==> src/rtl/fir4sum_decoder.sv <==
// rtl/fir4sum_decoder.sv - inverse 4-tap moving-sum decoder with range check and sticky fault
module fir4sum_decoder #(
    parameter int W = 16
) (
    input  logic           clk,
    input  logic           reset,
    input  logic           clear,
    input  logic           in_valid,
    input  logic [W+1:0]   in_sum,
    output logic           out_valid,
    output logic [W-1:0]   out_data,
    output logic           fault,
    output logic [7:0]     err_cnt
);

    typedef enum logic [1:0] {
        ST_IDLE  = 2'd0,
        ST_RUN   = 2'd1,
        ST_FAULT = 2'd2
    } state_t;

    state_t         state_q;

    // Stage 1: registered input sample
    logic           s1_valid_q;
    logic [W+1:0]   s1_sum_q;

    // Recursion history: last accepted sum and the last four reconstructed samples
    logic [W+1:0]   y_prev_q;
    logic [W-1:0]   h1_q, h2_q, h3_q, h4_q;

    // Stage 2: registered outputs
    logic           out_valid_q;
    logic [W-1:0]   out_data_q;
    logic           fault_q;
    logic [7:0]     err_cnt_q;

    logic signed [W+3:0] diff;
    logic signed [W+3:0] recon;
    logic                in_range;
    logic                process_s2;
    logic                good_s2;
    logic                bad_s2;

    // Reconstruct x[k] = y[k] - y[k-1] + x[k-4] and classify it against the W-bit range
    always_comb begin
        diff       = $signed({2'b00, s1_sum_q}) - $signed({2'b00, y_prev_q});
        recon      = diff + $signed({4'b0000, h4_q});
        in_range   = (recon[W+3:W] == 4'b0000);
        process_s2 = s1_valid_q && (state_q != ST_FAULT);
        good_s2    = process_s2 && in_range;
        bad_s2     = process_s2 && !in_range;
    end

    // Pipeline, history and FSM; a fault blocks the sample entering stage 1 on the same edge
    always_ff @(posedge clk) begin
        if (reset) begin
            state_q     <= ST_IDLE;
            s1_valid_q  <= 1'b0;
            s1_sum_q    <= '0;
            y_prev_q    <= '0;
            h1_q        <= '0;
            h2_q        <= '0;
            h3_q        <= '0;
            h4_q        <= '0;
            out_valid_q <= 1'b0;
            out_data_q  <= '0;
            fault_q     <= 1'b0;
            err_cnt_q   <= '0;
        end else if (clear) begin
            state_q     <= ST_IDLE;
            s1_valid_q  <= 1'b0;
            y_prev_q    <= '0;
            h1_q        <= '0;
            h2_q        <= '0;
            h3_q        <= '0;
            h4_q        <= '0;
            out_valid_q <= 1'b0;
            fault_q     <= 1'b0;
        end else begin
            s1_valid_q  <= in_valid && (state_q != ST_FAULT) && !bad_s2;
            if (in_valid) begin
                s1_sum_q <= in_sum;
            end
            out_valid_q <= good_s2;
            if (good_s2) begin
                out_data_q <= recon[W-1:0];
                y_prev_q   <= s1_sum_q;
                h1_q       <= recon[W-1:0];
                h2_q       <= h1_q;
                h3_q       <= h2_q;
                h4_q       <= h3_q;
                if (state_q == ST_IDLE) begin
                    state_q <= ST_RUN;
                end
            end
            if (bad_s2) begin
                state_q <= ST_FAULT;
                fault_q <= 1'b1;
                if (err_cnt_q != 8'hFF) begin
                    err_cnt_q <= err_cnt_q + 8'd1;
                end
            end
        end
    end

    assign out_valid = out_valid_q;
    assign out_data  = out_data_q;
    assign fault     = fault_q;
    assign err_cnt   = err_cnt_q;

endmodule
==> config.mk <==
export PLATFORM = asap7
export DESIGN_NAME = fir4sum_decoder
export DESIGN_NICKNAME = d
export VERILOG_FILES = /design/src/rtl/fir4sum_decoder.sv
export SDC_FILE = /design/constraint.sdc
export NUM_CORES = 1
export LEC_CHECK = 0
export ABC_CLOCK_PERIOD_IN_PS = 1128
export BUFFER_PORTS_ARGS = -buffer_cell BUFx2_ASAP7_75t_R
export CORE_MARGIN = 1
export CORE_UTILIZATION = 66
export CORNER = BC
export CTS_BUF_LIST = BUFx8_ASAP7_75t_R
export CTS_CLUSTER_DIAMETER = 5
export DETAILED_ROUTE_END_ITERATION = 7
export PLACE_DENSITY_LB_ADDON = 0.3
export SYNTH_ARGS = -nofsm -noshare
export SYNTH_HDL_FRONTEND = slang
export SYNTH_SLANG_ARGS = --single-unit
==> constraint.sdc <==
# times in ps, capacitances in fF
create_clock -name clk -period 1128 [get_ports clk]
set_input_delay 338.4 -clock clk [delete_from_list [all_inputs] [get_ports clk]]
set_output_delay 338.4 -clock clk [all_outputs]
set_load 0.5 [all_outputs]
Word-level counts from Yosys, hierarchy flattened
Index checks and enable logic that the tools add are counted.
- input bits: 22
- bits in registers: 129
- output and inout port bits: 26
- latch bits: 0
- bits in read-only memories: 0
- RAM bits: 0
- logic and storage cells: 40
- memories kept: 0
- multipliers: 0
- div/mod/pow operators: 0
- shifts and indexed selects: 0
- add/subtract/negate cells: 3
- order comparisons: 0
- reductions and logical operators: 18
- eq/ne operators: 2
- multiplexer cells: 3
- bitwise gates (word level): 1
- operator list (cell ; count):
    adder 19 x 17 -> 20 bit ; 1
    subtractor 18 x 18 -> 19 bit ; 1
    adder 8 x 1 -> 8 bit, second input constant ; 1
    inequality test 8 bit, second input constant ; 1
    AND reduction 2 bit ; 4
    two-way mux 2 bit ; 3
    logical AND 1 bit ; 5
    zero test 4 bit ; 1
    nonzero test 2 bit ; 2
    AND reduction 3 bit ; 1
    OR reduction 3 bit ; 1
    zero test 1 bit ; 2
    zero test 2 bit ; 1
    inequality test 2 bit, second input constant ; 1
    OR reduction 2 bit ; 1
    NOT 1 bit ; 1

Longest topological paths before layout
Gate-level depths: netlist (run 1).
- depth in word-level cells: 7
- gate-level depth with buffers: 18
- depth with buffers taken out: 16

Least setup slack after synthesis (run 1)
Ideal clock, no wire load.
- path kind: in2reg
- start point: input clear
- end point: register s1_sum_q[10]
- slack: 673.1 ps
- stages on the path: 5
- required time: 1112.8 ps
- arrival: 439.7 ps
- library setup time: 15.2 ps
- buffers on the path: 2
- cell sequence: INVx1 -> BUFx2 -> NAND2x1 -> BUFx2 -> OA211x2
- longest elaborated chain between the ends: 2
- ends and longest elaborated chain (element ; RTL line ; RTL):
    from (decl) ; 7 ; input logic clear,
    NOT 1 bit (no source line) ; -- ;
    AND reduction 2 bit (no source line) ; -- ;
    to (signal assigned) ; 83 ; s1_sum_q <= in_sum;
    to (decl) ; 26 ; logic [W+1:0] s1_sum_q;
Every way passes these cells.
A chain may end at the register's enable or synchronous reset.

Worst setup path in the final report (run 1)
- start point: register y_prev_q[0]
- end point: register out_data_q[1] (netlist: out_data[1])
- longest elaborated chain between the ends: 5
- ends and longest elaborated chain (element ; RTL line ; RTL):
    from (decl) ; 29 ; logic [W+1:0] y_prev_q;
    from (signal assigned) ; 88 ; y_prev_q <= s1_sum_q;
    subtractor 18 x 18 -> 19 bit (*) ; 47 ; diff = $signed({2'b00, s1_sum_q}) - $signed({2'b00, y_prev_q});
    adder 19 x 17 -> 20 bit (*) ; 48 ; recon = diff + $signed({4'b0000, h4_q});
    zero test 4 bit ; 49 ; in_range = (recon[W+3:W] == 4'b0000);
    logical AND 1 bit ; 51 ; good_s2 = process_s2 && in_range;
    AND reduction 2 bit (no source line) ; -- ;
    to (signal assigned) ; 87 ; out_data_q <= recon[W-1:0];
    to (decl) ; 34 ; logic [W-1:0] out_data_q;
Mark *: on every way between the ends. The rest lies on a longest branch, timed or not.

==> metrics.txt, run 1 <==
Post-synth ARST share=0%; GRT Overall Usage=between 10% and 20%; Design Power=493 uW; die height=15.5 um; Slowest-stage cell, CP=NAND2x1; Synth area leader=DFFHQNx1; Static Leakage=roughly 86 nW; main flop type after synthesis=DFFHQNx1; Antenna Nets Post-Route=0; CTS tree=built; Final Hold Viols=0; worst min-delay path startpoint=fault$_SDFFE_PP0P_; HP Class=reg -> reg; vias in the first global route=between 7000 and 8000; Skew-Pair Late Insertion Delay=between 50 and 60 ps; setup TNS=0 ps; FILL cells=between 900 and 1000; footprint of the multi-input gates=about 72 sq um; router iterations before antenna repair=4; status=finished clean; Starting Density=67.4%; Std-Cell Rows=between 40 and 50; CP Cell Sequence=INVx1, AND2x2, FAx1, FAx1, MAJx2, MAJx2, MAJx2, OA211x2, OA221x2, OR5x1, NAND3x1, AOI21x1, BUFx3, NAND2x1, OA211x2; Crit. Startpoint=y_prev_q[0]$_SDFFE_PP0P_; CTS buffer count=17; clk buf depth=2; synth unique cells=42; wirelength, routed=~2200 um; core area=~180 sq um; pwr/cell area=roughly 3900 nW/um^2; register area share after synthesis=a little under a third; most used cell, CP=MAJx2; Worst-path clk slew=roughly 13 ps; GPL Wtd Cong=0.579; global route overflow=0; placed cell count=1049; worst slew pin tran=roughly 280 ps; Layout Nets=around 990; DP HPWL=approximately 1600 um; antenna cells=0; Clock Tree Root=BUFx8; worst-path maximum fanout=83; overall via count from detail_route=around 8700; Worst Skew=about 6.8 ps; synth top area cells=DFFHQNx1 (31%), OA211x2 (11%), AO21x1 (8.6%); Final Non-Filler Cells=~1100; Mapped Cells=959; critical path arrival=658 ps; Max stage delay on crit path=approximately 65 ps; crit end category=register; reg-to-reg startpoint=y_prev_q[0]$_SDFFE_PP0P_; synthesized area per cell=0.125 sq um; DRT iter0 DRCs=between 200 and 250; Register Area=~38 sq um; Buf/Inv on CP=2; residual DRC count=0; pin count of the biggest net entering global routing=84; Hold-fix buffers, CTS=0; DR WL/cell=2.06 um; Post-Syn Nets=roughly 980; post-route minimum period=619 ps; kind of critical path=reg -> reg; period utilization=a little over half; flops & latches, synth=129; Final Setup Violations=0; Die ar.=approximately 240 sq um; Data required, critical path=1167 ps; Synth top area share=between 30% and 40%; die width=roughly 15 um; Yosys Warn Count=1; Top Family by Delay on Critical Path=adder cells; fmax=1620 MHz; Clock Sinks=approximately 130; share of layout cells above drive strength 1=between 30% and 40%; fin. max-slew vios=0; htree depth=4; Slew HR=between 10% and 20%; maxcap violations=0; PostCTS Resize Cnt=0; first-pass GRT wire length=3670 um; post-CTS setup repair buffer count=0; Layout area overhead=5.91%; Post-Syn Area=roughly 120 sq um; via density per instance=between 8 and 9; nature of the critical path startpoint=register; Port Buf Inserts=47; most common cell after layout, fill and taps aside=INVx1; I/O Pins=48; most frequent cells in the layout=INVx1 (131), DFFHQNx1 (129), AO21x1 (118); RSZ-0062 raised after global routing=false; VDD IR max=1420 uV
==> Yosys cell counts, drive strengths merged, types with 3 or more instances <==
master,count
AOI22,3
NAND2,41
AOI211,19
OA211,114
AO21,118
AO32,5
OR4,12
AO221,4
AOI21,13
AO211,4
BUF,58
XOR2,13
OA21,19
OR5,3
MAJ,14
OAI21,18
AND3,35
OA31,5
AO31,4
AND5,10
DFFHQN,129
INV,130
AND2,43
OR3,34
XNOR2,37
NOR2,24
OR2,11
AO22,9
NAND3,9
AND4,9
==> per-layer routing <==
metal	part of all wire, %	GRT usage (%)	wire [um]
M7	0	0	0
M6	0	0	0
M5	1.8	2.59	40
M4	9.0	2.15	201
M3	52	24.4	1160
M2	37	26.3	824
==> report_power, final <==
| group | switching [mW] | internal, mW | total [mW] |
|---|---|---|---|
| sequential | 0.00454 | 0.180 | 0.185 |
| clock | 0.0763 | 0.0862 | 0.162 |
| combinational | 0.0837 | 0.0622 | 0.146 |
| total | 0.164 | 0.328 | 0.493 |
==> kinds of logic (layout without fill, tap and decap cells) <==
group / after synthesis / in the layout / share of synthesized area [%]
DFF: 129 / 129 / 31.5
xor gates and xnor gates: 50 / 50 / 6.72
buffers and inverters: 188 / 212 / 8.36
and+or+nand+nor: 233 / 233 / 18.4
adders and majority gates: 16 / 16 / 1.88
AOI/OAI and AO/OA: 343 / 343 / 33.2
==> final timing paths <==
kind | end | slack (ps) | cells past startpoint
setup / recovery | out_data[1]$_SDFFE_PP0P_ | 509 | 15
setup reg to reg | out_data[1]$_SDFFE_PP0P_ | 509 | 15
hold reg to reg | fault$_SDFFE_PP0P_ | 37 | 1
hold / removal | fault$_SDFFE_PP0P_ | 37 | 1
==> per-stage QoR <==
step | cell area, sq um | utilization [%] | worst slack (ps) | hold slack, ps
after floorplan | 119 | - | 673 | 35.4
after global placement | 122 | 68.7 | 555 | 36.5
after detailed placement | 122 | 68.7 | 551 | 36.6
after CTS | 127 | 71.4 | 552 | 36.9
after global routing | 127 | 71.4 | 502 | 38.8
final | 127 | 71.4 | 509 | 36.5
==> worst register-to-register path, stage by stage (launching register included) <==
cell and delay [ps]:
DFFHQNx1 44, INVx1 13, AND2x2 19, FAx1 55, FAx1 34, MAJx2 31
MAJx2 22, MAJx2 23, OA211x2 27, OA221x2 29, OR5x1 39, NAND3x1 17
AOI21x1 38, BUFx3 56, NAND2x1 130, OA211x2 31
==> flip-flops by register name, indices dropped and copies added (netlist names) <==
signal,flops
err_cnt,8
fault,1
h1_q,16
h2_q,16
h3_q,16
h4_q,16
out_data,16
out_valid,1
s1_sum_q,18
s1_valid_q,1
state_q,2
y_prev_q,18
==> area by class of cell <==
| class | instances | share of cell area (%) |
|---|---|---|
| repair buffers | 50 | 2.96 |
| clock buffers | 20 | 2.77 |
| multi-input cells | 642 | 56.8 |
| well taps | 98 | 2.26 |
| clock inverters | 12 | 0.979 |
| inverters | 130 | 4.51 |
| flip-flops and latches | 129 | 29.7 |
Note: power is estimated with default switching activity, not from simulation.
==> run 2, diff against run 1 <==
--- a/config.mk
+++ b/config.mk
@@ -5,10 +5,10 @@
 export SDC_FILE = /design/constraint.sdc
 export NUM_CORES = 1
 export LEC_CHECK = 0
-export ABC_CLOCK_PERIOD_IN_PS = 1128
+export ABC_CLOCK_PERIOD_IN_PS = 650
 export BUFFER_PORTS_ARGS = -buffer_cell BUFx2_ASAP7_75t_R
 export CORE_MARGIN = 1
-export CORE_UTILIZATION = 66
+export CORE_UTILIZATION = 63
 export CORNER = BC
 export CTS_BUF_LIST = BUFx8_ASAP7_75t_R
 export CTS_CLUSTER_DIAMETER = 5
==> constraint.sdc (replaced) <==
# times in ps, capacitances in fF
create_clock -name clk -period 650 [get_ports clk]
set_input_delay 195 -clock clk [delete_from_list [all_inputs] [get_ports clk]]
set_output_delay 195 -clock clk [all_outputs]
set_load 0.5 [all_outputs]
==> metrics.txt, run 2 (synthesis results as in run 1) <==
worst-path maximum fanout=99 (+19%); maxcap violations=0 (unchanged); worst slew pin tran=189 ps (-90.1 ps); Starting Density=64.5% (-2.9 points); Place WS=152 ps (-399 ps); HP Class=reg -> reg; Max stage delay on crit path=54 ps (-11 ps); Clock power frac=31.5% (-1.5 points); CP Cell Sequence=INVx1, AND2x2, FAx1, FAx1, MAJx2, MAJx2, MAJx2, OA211x2, OA221x2, OR5x1, AO21x1, AOI21x1, BUFx6f, AO21x1, OA211x2; htree depth=4 (unchanged); fin. max-slew vios=0 (unchanged); VDD IR max=2540 uV (+79%); critical path arrival=551 ps (-106 ps); Layout area overhead=5.60%; via density per instance=8.06 (-0.24%); Slowest-stage cell, CP=FAx1; R2R cell count=15 (unchanged); wirelength, routed=2250 um (+0.94%); Layout Nets=995 (+0.10%); DR WL/cell=2.08 um (+0.75%); post-CTS setup repair buffer count=0 (unchanged); r2r setup slk=138 ps (-371 ps); residual DRC count=0 (unchanged); pin count of the biggest net entering global routing=100 (+19%); post-route minimum period=512 ps (-107 ps); kind of critical path=reg -> reg; Slew HR=41.0% (+28 points); Regs by FF count=s1_sum_q x18, y_prev_q x18; CP endpoint=y_prev_q[7]$_SDFFE_PP0P_; DRT iter0 DRCs=241 (-1.2%); Cell Area, Placed=122 sq um (+0.17%); Port Buf Inserts=47 (unchanged); Buf/Inv on CP=2 (unchanged); Crit. Startpoint=y_prev_q[0]$_SDFFE_PP0P_; Design Area, Final=126 sq um (-0.29%); Clock Sinks=129 (unchanged); most common cell after layout, fill and taps aside=INVx1; final worst slack=138 ps (-371 ps); Worst Skew=6.09 ps (-0.713 ps); die width=15.8 um (+2.1%); PostCTS Resize Cnt=0 (unchanged); overall via count from detail_route=8724 (-0.057%); pwr/cell area=6640 nW/um^2 (+71%); router iterations before antenna repair=4 (unchanged); clk buf depth=2 (unchanged); Die ar.=249 sq um (+4.1%); vias in the first global route=7951 (+0.56%); Switching Power=277 uW (+68%); Design Power=838 uW (+70%); status=finished clean; Data required, critical path=690 ps (-477 ps); CTS buffer count=17 (unchanged); Final Hold Viols=0 (unchanged); Net Sw Frac=33.1% (-0.31 points); Crit path depth=15 (unchanged); reg-to-reg startpoint=y_prev_q[0]$_SDFFE_PP0P_; antenna cells=0 (unchanged); first-pass GRT wire length=3670 um (about the same); RSZ-0062 raised after global routing=false; core area=185 sq um (+4.5%); most frequent cells in the layout=INVx1 (132), DFFHQNx1 (129), AO21x1 (118); worst reg2reg path endpoint=y_prev_q[7]$_SDFFE_PP0P_; Top Family by Delay on Critical Path=adder cells; most used cell, CP=MAJx2; GPL Wtd Cong=0.577 (-0.24%); Std-Cell Rows=50 (+2.0%); Final Util=68.1% (-3.3 points); setup TNS=0 ps (unchanged); sequential share of power=38.2% (+0.8 points); Antenna Nets Post-Route=0 (unchanged); share of layout cells above drive strength 1=35.5% (-0.10 points); I/O Pins=48 (unchanged); global route overflow=0 (unchanged); nature of the critical path startpoint=register; Comb power frac=30.3% (+0.7 points); Clock Tree Root=BUFx8; CTS tree=built; Final Setup Violations=0 (unchanged); die height=15.8 um (+2.1%); DP HPWL=1580 um (+0.80%); fmax=1950 MHz (+21%); Skew-Pair Late Insertion Delay=50 ps (about the same); Worst-path clk slew=12 ps (about the same); GRT Overall Usage=11.1% (-0.39 points); Hold-fix buffers, CTS=0 (unchanged); internal power=561 uW (+71%); period utilization=78.7% (+24 points); Static Leakage=85.6 nW (about the same); crit end category=register
[run 2: cell types whose count changed in the layout (fill, tap and decap cells not counted)]
cell	before	now
INVx1	131	132
CKINVDCx6p67	1	0
INVx6	1	2
BUFx6f	1	2
INVx5	3	1
INVx4	2	0
INVx2	2	5
BUFx8	20	19
[run 2: metrics by stage]
stage / hold WS, ps / cells
after floorplan: 35.4 / 959
final: 37.9 / 1083
after CTS: 38.6 / 1083
after global placement: 37.9 / 1052
after detailed placement: 38.3 / 1052
after global routing: 40.3 / 1083
[run 2: area by class of cell]
| cell class | count | area, sq um |
|---|---|---|
| inverter | 130 | 5.70 |
| fill | 1011 | 59.0 |
| clock inverter | 12 | 0.846 |
| clock buffer | 19 | 3.32 |
| timing repair buffer | 51 | 3.89 |
| multi-input combinational | 642 | 71.9 |
| tap | 100 | 2.92 |
| sequential | 129 | 37.6 |
[run 2: worst min path at each step]
stage                                     to  slack, ps  depth (start not counted)          startpoint
after floorplan           fault$_SDFFE_PP0P_         35                          1  fault$_SDFFE_PP0P_
after global placement    fault$_SDFFE_PP0P_         38                          1  fault$_SDFFE_PP0P_
after detailed placement  fault$_SDFFE_PP0P_         38                          1  fault$_SDFFE_PP0P_
after CTS                 fault$_SDFFE_PP0P_         39                          1  fault$_SDFFE_PP0P_
after global routing      fault$_SDFFE_PP0P_         40                          1  fault$_SDFFE_PP0P_
final                     fault$_SDFFE_PP0P_         38                          1  fault$_SDFFE_PP0P_
[run 2: per-layer routing]
layer  routed length, um  part of all wire, %  track usage (%)  vias to the layer above
M1                     -                    -                -                     3426
M3                  1200                   53             24.5                      442
M7                     0                    0                0                        -
M2                   837                   37             24.8                     4805
M4                   177                  7.9             2.23                       51
M5                    39                  1.7             1.98                        0
M6                     0                    0                0                        0
[run 2: power by group through the flow]
stage               combinational [mW]  sequential (mW)  clock [mW]
floorplan                        0.237            0.329           0
global placement                 0.250            0.330           0
detailed placement               0.252            0.330           0
CTS                              0.252            0.321       0.265
global route                     0.264            0.321       0.273
finish                           0.254            0.320       0.264
[run 2: worst register-to-register path, stage delays in order (launching register included)]
cell and delay (ps):
DFFHQNx1 44, INVx1 14, AND2x2 20, FAx1 54, FAx1 33, MAJx2 30
MAJx2 22, MAJx2 22, OA211x2 27, OA221x2 29, OR5x1 39, AO21x1 22
AOI21x1 17, BUFx6f 35, AO21x1 76, OA211x2 20
==> run 3, diff against run 2 <==
--- a/config.mk
+++ b/config.mk
@@ -5,10 +5,10 @@
 export SDC_FILE = /design/constraint.sdc
 export NUM_CORES = 1
 export LEC_CHECK = 0
-export ABC_CLOCK_PERIOD_IN_PS = 650
+export ABC_CLOCK_PERIOD_IN_PS = 420
 export BUFFER_PORTS_ARGS = -buffer_cell BUFx2_ASAP7_75t_R
 export CORE_MARGIN = 1
-export CORE_UTILIZATION = 63
+export CORE_UTILIZATION = 57
 export CORNER = BC
 export CTS_BUF_LIST = BUFx8_ASAP7_75t_R
 export CTS_CLUSTER_DIAMETER = 5
==> constraint.sdc (replaced) <==
# times in ps, capacitances in fF
create_clock -name clk -period 420 [get_ports clk]
set_input_delay 126 -clock clk [delete_from_list [all_inputs] [get_ports clk]]
set_output_delay 126 -clock clk [all_outputs]
set_load 0.5 [all_outputs]
==> metrics.txt, run 3 (synthesis results as in run 1) <==
Antenna Nets Post-Route=0 (unchanged); Die ar.=272 sq um (+9.2%); placed cell count=1128 (+7.2%); wirelength, routed=2420 um (+7.5%); via density per instance=7.73 (-4.1%); M4 WL=203 um (+15%); Starting Density=57.9% (-6.6 points); period utilization=104% (+25 points); worst slew pin tran=130 ps (-58.6 ps); most frequent cells in the layout=INVx1 (129), DFFHQNx1 (129), AO21x1 (118); DP HPWL=1690 um (+7.2%); die width=16.5 um (+4.5%); Skew-Pair Late Insertion Delay=48 ps (-2 ps); Layout area overhead=13.4%; Final Util=65.7% (-2.5 points); Worst Skew=3.55 ps (-2.54 ps); setup TNS=-926 ps (-926 ps); maxcap violations=0 (unchanged); overall via count from detail_route=9057 (+3.8%); Slew HR=59.3% (+18 points); Final Setup Violations=102 (+102); GRT Overall Usage=10.9% (-0.22 points); violated checks=negative setup slack; pwr/cell area=10300 nW/um^2 (+55%); wl on M2=922 um (+10%); Layout Nets=1077 (+8.2%); status=complete, but fails checks; CTS buffer count=17 (unchanged); Worst-path clk slew=14 ps (+2 ps); Clock Tree Root=BUFx8; DRT iter0 DRCs=203 (-16%); nature of the critical path startpoint=register; vias in the first global route=8318 (+4.6%); critical path arrival=475 ps (-76 ps); VDD IR max=4130 uV (+63%); fin. max-slew vios=0 (unchanged); first-pass GRT wire length=3870 um (+5.7%); global route overflow=0 (unchanged); HP Class=reg -> reg; htree depth=4 (unchanged); Port Buf Inserts=47 (unchanged); residual DRC count=0 (unchanged); core area=206 sq um (+11%); crit end category=register; fmax=2290 MHz (+17%); router iterations before antenna repair=4 (unchanged); Data required, critical path=459 ps (-231 ps); final worst slack=-16.5 ps (-155 ps); share of layout cells above drive strength 1=40.9% (+5.4 points); Place WS=-24.6 ps (-176 ps); antenna cells=0 (unchanged); post-route minimum period=436 ps (-75.1 ps); Static Leakage=96.3 nW (+13%); clk buf depth=2 (unchanged); Final Hold Viols=0 (unchanged); GPL Wtd Cong=0.580 (+0.50%); Std-Cell Rows=53 (+6.0%); kind of critical path=reg -> reg; DR WL/cell=2.07 um (-0.66%); Regs by FF count=s1_sum_q x18, y_prev_q x18; die height=16.5 um (+4.5%); M3 wire len=1250 um (+4.5%); pin count of the biggest net entering global routing=72 (-28%); worst-path maximum fanout=28 (-72%); I/O Pins=48 (unchanged); Clock Sinks=129 (unchanged); CTS tree=built; RSZ-0062 raised after global routing=true; FILL cells=1108 (+9.6%); Hold-fix buffers, CTS=0 (unchanged); Final Non-Filler Cells=1172 (+8.2%)
-- run 3: final timing paths --
check,from,endpoint,slack [ps],depth (start not counted)
max,y_prev_q[0]$_SDFFE_PP0P_,h4_q[7]$_SDFFE_PP0P_,-16,17
max reg2reg,y_prev_q[0]$_SDFFE_PP0P_,h4_q[7]$_SDFFE_PP0P_,-16,17
min,fault$_SDFFE_PP0P_,fault$_SDFFE_PP0P_,37,1
min reg2reg,fault$_SDFFE_PP0P_,fault$_SDFFE_PP0P_,37,1
-- run 3: repair_timing --
action,in CTS,in global routing
setup buffers,2,1
cloned,2,7
setup endpoints to repair,106,109
resized for setup,6,15
pin swaps,16,3
-- run 3: routing by layer --
metal / global-route usage (%) / part of all wire [%]
M2: 25.0 / 38
M3: 23.4 / 52
M4: 2.16 / 8.4
M5: 1.92 / 1.8
M6: 0 / 0
M7: 0 / 0
-- run 3: area by class of cell --
| cell class | count | area (sq um) | area share [%] |
|---|---|---|---|
| Multi-Input combinational cell | 643 | 72.1 | 53.2 |
| Clock inverter | 14 | 1.90 | 1.40 |
| Clock buffer | 18 | 3.15 | 2.32 |
| Tap cell | 106 | 3.09 | 2.28 |
| Sequential cell | 129 | 37.6 | 27.8 |
| Inverter | 130 | 5.70 | 4.21 |
| Timing Repair Buffer | 132 | 12.0 | 8.83 |
-- run 3: per-stage QoR --
| step | instance area (sq um) | total power, mW | hold slack (ps) |
|---|---|---|---|
| after floorplan | 120 | 0.879 | 35.4 |
| after global placement | 129 | 0.952 | 36.3 |
| after detailed placement | 129 | 0.955 | 36.6 |
| after CTS | 134 | 1.39 | 36.8 |
| after global routing | 136 | 1.43 | 37.9 |
| final | 136 | 1.40 | 36.8 |
-- run 3: power by group --
part / leakage (nW) / total (mW) / switching [mW] / internal [mW]
clock network: 3.71 / 0.429 / 0.214 / 0.215
logic: 71.4 / 0.474 / 0.247 / 0.227
registers: 21.2 / 0.494 / 0.0110 / 0.483
-- run 3: worst max-delay path: stages, from the launching register on --
cell and delay (ps):
DFFHQNx1 40, INVx1 9, AND2x2 18, FAx1 25, MAJx2 31, AO221x1 20
AO32x1 20, XNOR2x2 24, XNOR2x2 26, OR5x1 32, OA221x2 26, OR5x1 32
AO21x1 21, AOI21x1 11, BUFx6f 18, BUFx10 23, AO21x1 18, OA211x2 19
